**config.mk**
```make
export PLATFORM = ihp-sg13g2
export DESIGN_NAME = fifo_status
export DESIGN_NICKNAME = d
export VERILOG_FILES = /design/src/rtl/fifo_status.sv
export SDC_FILE = /design/constraint.sdc
export NUM_CORES = 1
export LEC_CHECK = 0
export BUFFER_PORTS_ARGS = -buffer_cell sg13g2_buf_2
export CELL_PAD_IN_SITES_DETAIL_PLACEMENT = 1
export CELL_PAD_IN_SITES_GLOBAL_PLACEMENT = 1
export CORE_MARGIN = 25
export CORE_UTILIZATION = 48
export DETAILED_ROUTE_END_ITERATION = 7
export GPL_ROUTABILITY_DRIVEN = 0
export HOLD_SLACK_MARGIN = 0.02
export PLACE_DENSITY = 0.72
export SLEW_MARGIN = 20
export SYNTH_ARGS = -nofsm -noshare
export SYNTH_HDL_FRONTEND = slang
export SYNTH_SLANG_ARGS = --single-unit
```
**constraint.sdc**
```tcl
create_clock -name clock -period 1.75 [get_ports clock]
set_input_delay 0.0875 -clock clock [delete_from_list [all_inputs] [get_ports clock]]
set_output_delay 0.0875 -clock clock [all_outputs]
set_load 0.02 [all_outputs]
```
**src/rtl/fifo_status.sv**
```systemverilog
// Single-clock FIFO with fill level, threshold flags, sticky error flags, flush,
// and either a registered read port or a first-word-fall-through read port.
module fifo_status #(
  parameter int nrOfEntries      = 16,
  parameter int bitWidth         = 32,
  parameter int almostFullLevel  = 12,
  parameter int almostEmptyLevel = 4,
  parameter int fwftMode         = 0
) (
  input  logic                               clock,
  input  logic                               reset,
  input  logic                               clear,
  input  logic                               push,
  input  logic                               pop,
  input  logic [bitWidth-1:0]                pushData,
  output logic [bitWidth-1:0]                popData,
  output logic                               full,
  output logic                               empty,
  output logic                               almostFull,
  output logic                               almostEmpty,
  output logic [$clog2(nrOfEntries+1)-1:0]   fillLevel,
  output logic                               overflow,
  output logic                               underflow
);

  localparam int cntW = $clog2(nrOfEntries + 1);
  localparam int ptrW = $clog2(nrOfEntries);

  logic [bitWidth-1:0] mem [nrOfEntries];
  logic [ptrW-1:0]     readPtr;
  logic [ptrW-1:0]     writePtr;
  logic                pushOk;
  logic                popOk;

  // Pointers wrap explicitly so depths that are not a power of two work.
  function automatic logic [ptrW-1:0] nextPtr(input logic [ptrW-1:0] p);
    return (p == ptrW'(nrOfEntries - 1)) ? '0 : p + ptrW'(1);
  endfunction

  // A full FIFO still takes a push when a pop frees a slot in the same cycle.
  always_comb begin
    popOk  = pop && !empty;
    pushOk = push && (!full || popOk);
  end

  assign full        = (fillLevel == cntW'(nrOfEntries));
  assign empty       = (fillLevel == '0);
  assign almostFull  = (fillLevel >= cntW'(almostFullLevel));
  assign almostEmpty = (fillLevel <= cntW'(almostEmptyLevel));

  always_ff @(posedge clock or negedge reset) begin
    if (!reset) begin
      readPtr   <= '0;
      writePtr  <= '0;
      fillLevel <= '0;
      overflow  <= 1'b0;
      underflow <= 1'b0;
    end else if (clear) begin
      readPtr   <= '0;
      writePtr  <= '0;
      fillLevel <= '0;
      overflow  <= 1'b0;
      underflow <= 1'b0;
    end else begin
      if (pushOk) writePtr <= nextPtr(writePtr);
      if (popOk)  readPtr  <= nextPtr(readPtr);
      case ({pushOk, popOk})
        2'b10:   fillLevel <= fillLevel + cntW'(1);
        2'b01:   fillLevel <= fillLevel - cntW'(1);
        default: fillLevel <= fillLevel;
      endcase
      if (push && !pushOk) overflow  <= 1'b1;
      if (pop && !popOk)   underflow <= 1'b1;
    end
  end

  // Storage has no reset; stale words are unreachable once pointers are zeroed.
  always_ff @(posedge clock) begin
    if (reset && !clear && pushOk) mem[writePtr] <= pushData;
  end

  generate
    if (fwftMode != 0) begin : gFwft
      assign popData = mem[readPtr];
    end else begin : gReg
      logic [bitWidth-1:0] popReg;
      always_ff @(posedge clock or negedge reset) begin
        if (!reset)     popReg <= '0;
        else if (clear) popReg <= '0;
        else if (popOk) popReg <= mem[readPtr];
      end
      assign popData = popReg;
    end
  endgenerate

endmodule

```
==> metrics.yaml, run 1 <==
sta:
  drv_fanout: 1
  relSlewSlack: 0.827
  clock_skew_ps: 12.3
  max_clock_freq_ghz: 0.616
  finalCriticalPeriod_ps: 1620
  drv_slew: 0
  hold_violations: 0
  post-route-period-util: 0.927
  worst_slew_pin_slew_ps: 433
  setup_viol: 0
die:
  core_um2: 99500
  taps: 0
  initial_utilization: 0.487
  pin_count: 80
  die-area_um2: 135000
  die_x_um: 368
  rows: 83
  fp.dieH_um: 368
detailed_routing:
  top_layer: "Metal4"
  wire_per_inst_um: 36.6
  wirelength_um: 89900
  routed_via_density: 6.03
  drc: 0
  drt-pass1-iter-count: 4
  num_vias: 14800
  wl_metal3_um: 38800
  metal2Wirelength_um: 49700
  final_antenna_net_count: 0
  drt_iter0_drc: 621
  metal4_wirelength_um: 1310
final_layout:
  final_util: 0.568
  n_fill_cell: 5495
  fin_nets: 2486
  final_cell_area_um2: 56500
  multi_input_area_um2: 17100
  drive_gt1_frac: 0.126
  area_growth_pct: 16.5
  final-seq-area_um2: 27400
  diodes: 0
placed_design:
  dpl.hpwl_um: 65800
  port_buffers: 79
  place_area_um2: 51600
setup_path:
  path_max_fanout: 8
  critPathCaptureType: "flip-flop"
  startpoint_type: "flip-flop"
  r2r_setup_slack_ps: 130
  worstPathRequired_ps: 1940
  worstSetupPathType: "reg2reg"
  crit_arrival_ps: 1810
pwr:
  ir_drop_mv: 7.85
  sw_frac_of_total: 0.161
  p_sw_uw: 5430
  p_clk_frac: 0.356
  power_density_nw_per_um2: 597
  p_leak_uw: 2.92
  power_uw: 33700
  comb_power_share: 0.082
  intPower_uw: 28300
  seq_power_share: 0.562
synthesis:
  ys_ff_latch: 559
  synthXorXnorAreaFrac: 0.00269
  synth-simple-area-share: 0.0217
  yosys_warnings: 1
  synth_seq_area_share: 0.565
  synth_cells: 1674
  synthMuxAreaShare: 0.305
  synth_compound_area_frac: 0.0217
  avgSynthCellArea_um2: 29.0
  synth_comb_area_leader: "multiplexers"
  synth_cell_types: 40
  syn_area_um2: 48500
  synth_flop_cell: "dfrbpq_1"
clocking:
  cts_buffers: 87
  clkLatencyLatePin_ps: 340
  clockBufferDepth: 3
  path_clk_slew_ps: 30
  cts_root_buffer: "buf_16"
  cts_sinks: 559
  cts.htree.levels: 4
  cts_tree: "done"
flow_run:
  drv_cap: 0
outcome:
  status: "finished, violations left"
  violations: "max-fanout violations"
global_routing:
  grt_pass1_vias: 16700
  grt_pass1_wl_um: 134000
  grt_max_degree: 17
  grtUsageTotal: 0.0861
  antenna_found_initial: 0
  grt.overflow.total: 0
worst_hold_path:
  hold_path.class: "in2reg"
registers in the layout (all words and copies together) (netlist names):
signal and cells:
mem 512, popData 32, fillLevel 5, readPtr 4, writePtr 4, overflow 1
underflow 1
timing repair:
action                                 in CTS  in global routing
endpoints found under the hold margin      67                  0
setup buffers                               0                  2
hold buffers                               28                  0
setup endpoints to repair                  33                220
gates resized for setup                     2                 10
worst max-delay path, stage by stage (launching register included):
cell and delay (ps):
dfrbpq_1 180, buf_1 150, nor4_1 290, a21oi_2 160, nor2_1 140, buf_1 140
buf_2 180, a22oi_1 150, o21ai_1 90
cell usage after synthesis (4+ instances only):
| cell type | count | area share |
|---|---|---|
| a22oi_1 | 35 | 0.0078 |
| nor2b_1 | 39 | 0.0073 |
| buf_4 | 39 | 0.012 |
| mux2_1 | 543 | 0.20 |
| buf_1 | 29 | 0.0043 |
| o21ai_1 | 36 | 0.0067 |
| xnor2_1 | 5 | 0.0015 |
| xor2_1 | 4 | 0.0012 |
| dlygate4sd2_1 | 8 | 0.0024 |
| nand2_1 | 22 | 0.0033 |
| buf_16 | 24 | 0.022 |
| a21oi_1 | 37 | 0.0069 |
| dfrbpq_1 | 559 | 0.56 |
| mux4_1 | 128 | 0.10 |
| buf_8 | 79 | 0.038 |
| inv_1 | 5 | 0.00056 |
| buf_2 | 22 | 0.0041 |
| nand3_1 | 5 | 0.00094 |
| nor2_1 | 20 | 0.0030 |
path summary, 6_finish.rpt:
path / to / start / depth (start not counted)
min in group asynchronous: writePtr[2]$_DFFE_PN0P_ / reset / 2
min reg2reg: underflow$_DFFE_PN0P_ / underflow$_DFFE_PN0P_ / 2
max reg2reg: popData[27]$_DFFE_PN0P_ / fillLevel[0]$_DFFE_PN0P_ / 8
max in group asynchronous: popData[13]$_DFFE_PN0P_ / reset / 5
max: popData[27]$_DFFE_PN0P_ / fillLevel[0]$_DFFE_PN0P_ / 8
min: writePtr[0]$_DFFE_PN0P_ / clear / 3
logic make-up after synthesis:
logic type	after synthesis
other	1
AOI/OAI and AO/OA	109
xor gates and xnor gates	9
DFF	559
and+or+nand+nor	114
buffers and inverters	208
muxes	674
layout by cell type (no fill, tap or decap), drive strengths merged, types with 28 or more instances in the layout:
cell type    Yosys  final
mux2           546    546
tiehi            1    512
mux4           128    128
buf            193    445
dlygate4sd3      0     28
nor2b           39     39
a21oi           37     37
dfrbpq         559    559
o21ai           36     36
a22oi           35     35
area by class of cell:
class                           instances  share of cell area
Clock buffer                           97              0.0779
Clock inverter                          1           0.0000963
Inverter                                7            0.000739
Multi-Input combinational cell        906               0.302
Sequential cell                       559               0.485
Tie cell                              512              0.0658
Timing Repair Buffer                  376              0.0687
per-layer routing:
metal,GRT usage,up-vias
Metal1,-,7751
Metal2,0.216,6932
Metal3,0.136,129
Metal4,0.000554,0
Metal5,0,-
power by group through the flow:
| stage | logic [uW] | clock network (uW) | registers [uW] |
|---|---|---|---|
| 4_1_cts | 2780 | 12100 | 18900 |
| 5_1_grt | 2990 | 12500 | 19000 |
| 6_report | 2780 | 12000 | 18900 |
| 3_5_place_dp | 2710 | 0 | 19100 |
| 3_3_place_gp | 2670 | 0 | 19100 |
| 2_1_floorplan | 2240 | 0 | 19000 |
through the flow:
step	setup TNS, ps	setup slack, ps	hold slack [ps]	instances
floorplan	0	217	185	2185
global placement	-9.53	-3.63	271	2329
detailed placement	-938	-52.8	274	2330
CTS	0	7.10	26.6	2456
global route	-7.01	-7.01	32.4	2458
finish	0	127	69.2	2458
(Power assumes the default switching activity.)
==> inputs of run 2 (changes only) <==
--- a/config.mk
+++ b/config.mk
@@ -14,6 +14,7 @@
 export GPL_ROUTABILITY_DRIVEN = 0
 export HOLD_SLACK_MARGIN = 0.02
 export PLACE_DENSITY = 0.72
+export REMOVE_ABC_BUFFERS = 1
 export SLEW_MARGIN = 20
 export SYNTH_ARGS = -nofsm -noshare
 export SYNTH_HDL_FRONTEND = slang
==> run 2 against run 1 <==
The run still ends with max-fanout violations unresolved. Utilization decreased by 0.35 points. Power is essentially flat. Maximum frequency hardly changed. Wire length decreased by 0.66%. Largest power group unchanged. Clock power is essentially flat.
==> metrics.yaml, run 2 (synthesis gave the netlist of run 1 again) <==
sta:
  grt_setup_unrepaired: "no"
  worst_slew_pin_slew_ps: 613  # +181 ps
  drv_fanout: 1  # unchanged
  clock_skew_ps: 10.5  # -1.76 ps
  drv_slew: 0  # unchanged
  setup_viol: 0  # unchanged
  finalCriticalPeriod_ps: 1620  # -0.456 ps
  hold_violations: 0  # unchanged
  max_clock_freq_ghz: 0.616  # about the same
  post-route-period-util: 0.927  # about the same
  relSlewSlack: 0.755  # -0.0720
final_layout:
  drive_gt1_frac: 0.119  # -0.00689
  final_cell_area_um2: 56200  # -0.61%
  regMostFlops: "mem"
  fin_nets: 2477  # -0.36%
  diodes: 0  # unchanged
  area_growth_pct: 15.8
  final_common_cell: "dfrbpq_1"
  largest_register_ffs: 512  # unchanged
  layout_common_cells: "559 x dfrbpq_1, 543 x mux2_1, 512 x tiehi"
pwr:
  p_leak_uw: 2.93  # +0.26%
  power_uw: 33700  # about the same
  ir_drop_mv: 17.1  # +120%
  power_density_nw_per_um2: 600  # +0.62%
placed_design:
  dpl.hpwl_um: 65500  # -0.40%
  port_buffers: 79  # unchanged
  place_area_um2: 51200  # -0.62%
clocking:
  cts.htree.levels: 4  # unchanged
  clockBufferDepth: 3  # unchanged
  cts_root_buffer: "buf_16"
  cts_sinks: 559  # unchanged
  path_clk_slew_ps: 20  # about the same
  cts_buffers: 87  # unchanged
  cts_tree: "done"
  clkLatencyLatePin_ps: 340  # about the same
global_routing:
  grt_max_degree: 17  # unchanged
  grt.overflow.total: 0  # unchanged
  grtUsageTotal: 0.0856  # -0.000522
  antenna_found_initial: 0  # unchanged
  grt_pass1_wl_um: 135000  # +0.17%
  grt_pass1_vias: 16800  # +0.67%
setup_path:
  path_max_fanout: 8  # unchanged
  startpoint_type: "flip-flop"
  crit_arrival_ps: 1840  # +30 ps
  path_cells: "or4_1 -> nor2_2 -> nor4_2 -> nand2_1 -> buf_2 -> buf_1 -> mux2_1"
  worstPathRequired_ps: 1960  # +20 ps
  slowest_delay_ps: 270  # -20 ps
  cpMaxStageDelayCell: "dfrbpq_1"
  worstSetupPathType: "reg2reg"
  critPathCaptureType: "flip-flop"
detailed_routing:
  drt_iter0_drc: 583  # -6.1%
  final_antenna_net_count: 0  # unchanged
  metal2Wirelength_um: 50000  # +0.43%
  drt-pass1-iter-count: 4  # unchanged
  drc: 0  # unchanged
  metal4_wirelength_um: 759  # -42%
  routed_via_density: 6.08  # +0.84%
  num_vias: 14900  # +0.47%
  wirelength_um: 89300  # -0.66%
  wire_per_inst_um: 36.5  # -0.29%
  wl_metal3_um: 38600  # -0.66%
outcome:
  violations: "max-fanout violations"
  status: "finished, violations left"
die:
  rows: 83  # unchanged
  die-area_um2: 135000  # unchanged
  fp.dieH_um: 368  # unchanged
  taps: 0  # unchanged
  core_um2: 99500  # unchanged
  initial_utilization: 0.487  # unchanged
  die_x_um: 368  # unchanged
  pin_count: 80  # unchanged
worst_hold_path:
  hold_path.class: "in2reg"
flow_run:
  drv_cap: 0  # unchanged
==> run 2: cell types whose count changed in the layout (fill, tap and decap cells not counted), sizes merged <==
cell	delta
dlygate4sd3	-2
buf	-7
==> run 2: final cells by class <==
| class | count | area (um^2) |
|---|---|---|
| multi-input combinational | 906 | 17000 |
| clock buffer | 97 | 4400 |
| tie | 512 | 3720 |
| clock inverter | 1 | 5.44 |
| inverter | 7 | 41.7 |
| fill | 5535 | 43400 |
| timing repair buffer | 367 | 3560 |
| sequential | 559 | 27400 |
==> run 2: final timing paths <==
check                                         start                      end  slack (ps)  cells after the start
max reg2reg                fillLevel[3]$_DFFE_PN0P_     mem[9][24]$_DFFE_PP_         130                      7
max                        fillLevel[3]$_DFFE_PN0P_     mem[9][24]$_DFFE_PP_         130                      7
min                                    pushData[22]     mem[3][22]$_DFFE_PP_         120                      3
max in group asynchronous                     reset  popData[18]$_DFFE_PN0P_         270                      5
min reg2reg                   underflow$_DFFE_PN0P_    underflow$_DFFE_PN0P_         290                      2
min in group asynchronous                     reset  writePtr[3]$_DFFE_PN0P_         380                      2
==> run 2: routing by layer <==
layer,share of wire,global-route usage
Metal5,0,0
Metal3,0.43,0.136
Metal2,0.56,0.214
Metal4,0.0085,0.000370
==> run 2: timing repair <==
| item | in CTS | in global routing |
|---|---|---|
| gates resized for setup | 0 | 4 |
| endpoints found under the setup margin | 0 | 74 |
| setup buffers | 0 | 5 |
| hold buffers | 26 | 0 |
| endpoints found under the hold margin | 51 | 0 |
==> run 2: per-stage QoR <==
step | utilization | hold slack (ps) | worst slack [ps] | TNS, ps | instances
floorplan | - | 140 | -1800 | -123810 | 1984
global placement | 0.515 | 272 | 101 | 0 | 2320
detailed placement | 0.515 | 279 | 36.8 | 0 | 2320
CTS | 0.563 | 58.3 | 13.9 | 0 | 2444
global route | 0.564 | 62.0 | 14.7 | 0 | 2449
finish | 0.564 | 124 | 128 | 0 | 2449
==> run 2: report_power, final <==
| part | switching (uW) | internal, uW |
|---|---|---|
| Sequential | 366 | 18600 |
| Combinational | 1120 | 1660 |
| Clock | 3940 | 8040 |
| Total | 5430 | 28300 |
==> run 2: critical path, delay by kind of cell, from the launching register on <==
family	cells	cell delay, ps
flops	1	270
simple gates	4	640
buf+inv	2	390
mux	1	200
==> inputs of run 3 (changes only) <==
--- a/config.mk
+++ b/config.mk
@@ -8,6 +8,7 @@
 export BUFFER_PORTS_ARGS = -buffer_cell sg13g2_buf_2
 export CELL_PAD_IN_SITES_DETAIL_PLACEMENT = 1
 export CELL_PAD_IN_SITES_GLOBAL_PLACEMENT = 1
+export CORE_ASPECT_RATIO = 1.4
 export CORE_MARGIN = 25
 export CORE_UTILIZATION = 48
 export DETAILED_ROUTE_END_ITERATION = 7
==> run 3 against run 2 <==
The flow still finishes with violations (max-fanout violations). Maximum frequency up 0.79%. Critical endpoint is now mem[10][28]$_DFFE_PP_. Design area up 0.40%. Final cell count up 0.33%. Largest power group unchanged. Register-to-register slack about the same. Critical path type unchanged. Power about the same. Clock power about the same.
==> metrics.yaml, run 3 (synthesis gave the netlist of run 1 again) <==
sta:
  setup_viol: 0  # unchanged
  relSlewSlack: 0.849  # +0.0934
  post-route-period-util: 0.920  # -0.00726
  finalCriticalPeriod_ps: 1610  # -12.7 ps
  clock_skew_ps: 6.79  # -3.74 ps
  fin_ws_ps: 141  # +12.7 ps
  worst_slew_pin_slew_ps: 379  # -234 ps
  drv_slew: 0  # unchanged
  hold_violations: 0  # unchanged
  drv_fanout: 1  # unchanged
  grt_setup_unrepaired: "no"
  hold_slack_ps: 136  # +12.8 ps
  max_clock_freq_ghz: 0.621  # +0.79%
setup_path:
  worstSetupPathType: "reg2reg"
  critPathCaptureType: "flip-flop"
  startpoint_type: "flip-flop"
  slowest_delay_ps: 260  # about the same
  path_cells: "or4_1 -> or2_2 -> and4_2 -> and2_2 -> buf_2 -> mux2_1"
  cpMaxStageDelayCell: "and2_2"
  crit_arrival_ps: 1810  # -30 ps
  worstPathRequired_ps: 1950  # about the same
  path_max_fanout: 8  # unchanged
worst_hold_path:
  hold_path.class: "in2reg"
final_layout:
  final_cell_count_no_fill: 2457  # +0.33%
  final_util: 0.562  # -0.00162
  largest_register_ffs: 512  # unchanged
  final_common_cell: "dfrbpq_1"
  regMostFlops: "mem"
  drive_gt1_frac: 0.124  # +0.00450
  area_growth_pct: 16.2
  n_fill_cell: 5585  # +0.90%
  layout_common_cells: "559 x dfrbpq_1, 543 x mux2_1, 512 x tiehi"
  fin_nets: 2485  # +0.32%
  diodes: 0  # unchanged
pwr:
  intPower_uw: 28300  # about the same
  p_leak_uw: 2.96  # +1.3%
  sw_frac_of_total: 0.161  # -0.000181
  p_clk_frac: 0.356  # about the same
  power_density_nw_per_um2: 598  # -0.45%
  comb_power_share: 0.082  # about the same
  ir_drop_mv: 7.97  # -53%
  power_uw: 33700  # about the same
  p_sw_uw: 5420  # -0.16%
  seq_power_share: 0.562  # about the same
detailed_routing:
  final_antenna_net_count: 0  # unchanged
  num_vias: 15000  # +0.77%
  drc: 0  # unchanged
  wire_per_inst_um: 36.5  # about the same
  routed_via_density: 6.10  # +0.44%
  drt-pass1-iter-count: 4  # unchanged
  wirelength_um: 89600  # +0.32%
  drt_iter0_drc: 447  # -23%
placed_design:
  port_buffers: 79  # unchanged
  dpl.hpwl_um: 65600  # +0.21%
  dp.cells: 2332  # +0.52%
  dp_slack_ps: 147  # +110 ps
die:
  fp.dieH_um: 426  # +16%
  pin_count: 80  # unchanged
  core_um2: 100000  # +0.69%
  die_x_um: 319  # -13%
  initial_utilization: 0.484  # -0.00334
  die-area_um2: 136000  # +0.33%
  taps: 0  # unchanged
  rows: 99  # +19%
global_routing:
  grt.overflow.total: 0  # unchanged
  antenna_found_initial: 0  # unchanged
  grt_pass1_vias: 17000  # +1.6%
  grt_max_degree: 17  # unchanged
  grt_pass1_wl_um: 136000  # +0.75%
  grtUsageTotal: 0.0859  # +0.000267
clocking:
  path_clk_slew_ps: 20  # about the same
  clkLatencyLatePin_ps: 330  # about the same
  cts.htree.levels: 4  # unchanged
  cts_buffers: 87  # unchanged
  cts_tree: "done"
  cts_sinks: 559  # unchanged
  clockBufferDepth: 3  # unchanged
  cts_root_buffer: "buf_16"
flow_run:
  drv_cap: 0  # unchanged
outcome:
  status: "finished, violations left"
  violations: "max-fanout violations"
-- run 3: cell type report --
class / instances / area [um^2] / area share
inverter: 7 / 41.7 / 0.000740
timing repair buffer: 375 / 3800 / 0.0675
clock inverter: 1 / 5.44 / 0.0000966
clock buffer: 97 / 4400 / 0.0780
tie: 512 / 3720 / 0.0659
sequential: 559 / 27400 / 0.486
multi-input combinational: 906 / 17000 / 0.302
-- run 3: power by group through the flow --
stage / logic, uW / clock network (uW) / registers, uW
after global placement: 2680 / 0 / 19000
after floorplan: 2140 / 0 / 19100
after CTS: 2780 / 12100 / 18900
final: 2770 / 12000 / 18900
after global routing: 3000 / 12600 / 19000
after detailed placement: 2720 / 0 / 19100
-- run 3: final timing paths --
path | endpoint | slack (ps) | cells after the start | startpoint
setup / recovery | mem[10][28]$_DFFE_PP_ | 140 | 6 | fillLevel[1]$_DFFE_PN0P_
hold / removal | mem[6][17]$_DFFE_PP_ | 140 | 3 | pushData[17]
setup reg to reg | mem[10][28]$_DFFE_PP_ | 140 | 6 | fillLevel[1]$_DFFE_PN0P_
hold reg to reg | underflow$_DFFE_PN0P_ | 290 | 2 | underflow$_DFFE_PN0P_
max in group asynchronous | popData[18]$_DFFE_PN0P_ | 500 | 5 | reset
min in group asynchronous | writePtr[0]$_DFFE_PN0P_ | 400 | 2 | reset
-- run 3: critical path, delay by kind of cell, from the launching register on --
kind,cells,cell delay [ps]
buf+inv,1,230
flops,1,250
mux,1,200
simple gates,4,800
-- run 3: stage by stage --
stage,TNS [ps],area [um^2]
floorplan,-123810,48200
global placement,0,51500
detailed placement,0,51500
CTS,0,56400
global route,0,56400
finish,0,56400
-- run 3: timing repair --
action / CTS / global route
setup endpoints to repair: 0 / 2
setup buffers: 0 / 0
gates resized for setup: 0 / 1
hold buffers: 27 / 0
hold endpoints to repair: 78 / 0
-- run 3: per-layer routing --
layer | track usage | vias to the layer above | share of wire | routed length (um)
Metal1 | - | 7734 | - | -
Metal2 | 0.220 | 7187 | 0.57 | 50800
Metal3 | 0.132 | 75 | 0.43 | 38200
Metal4 | 0 | 0 | 0.0066 | 589
Metal5 | 0 | - | 0 | 0
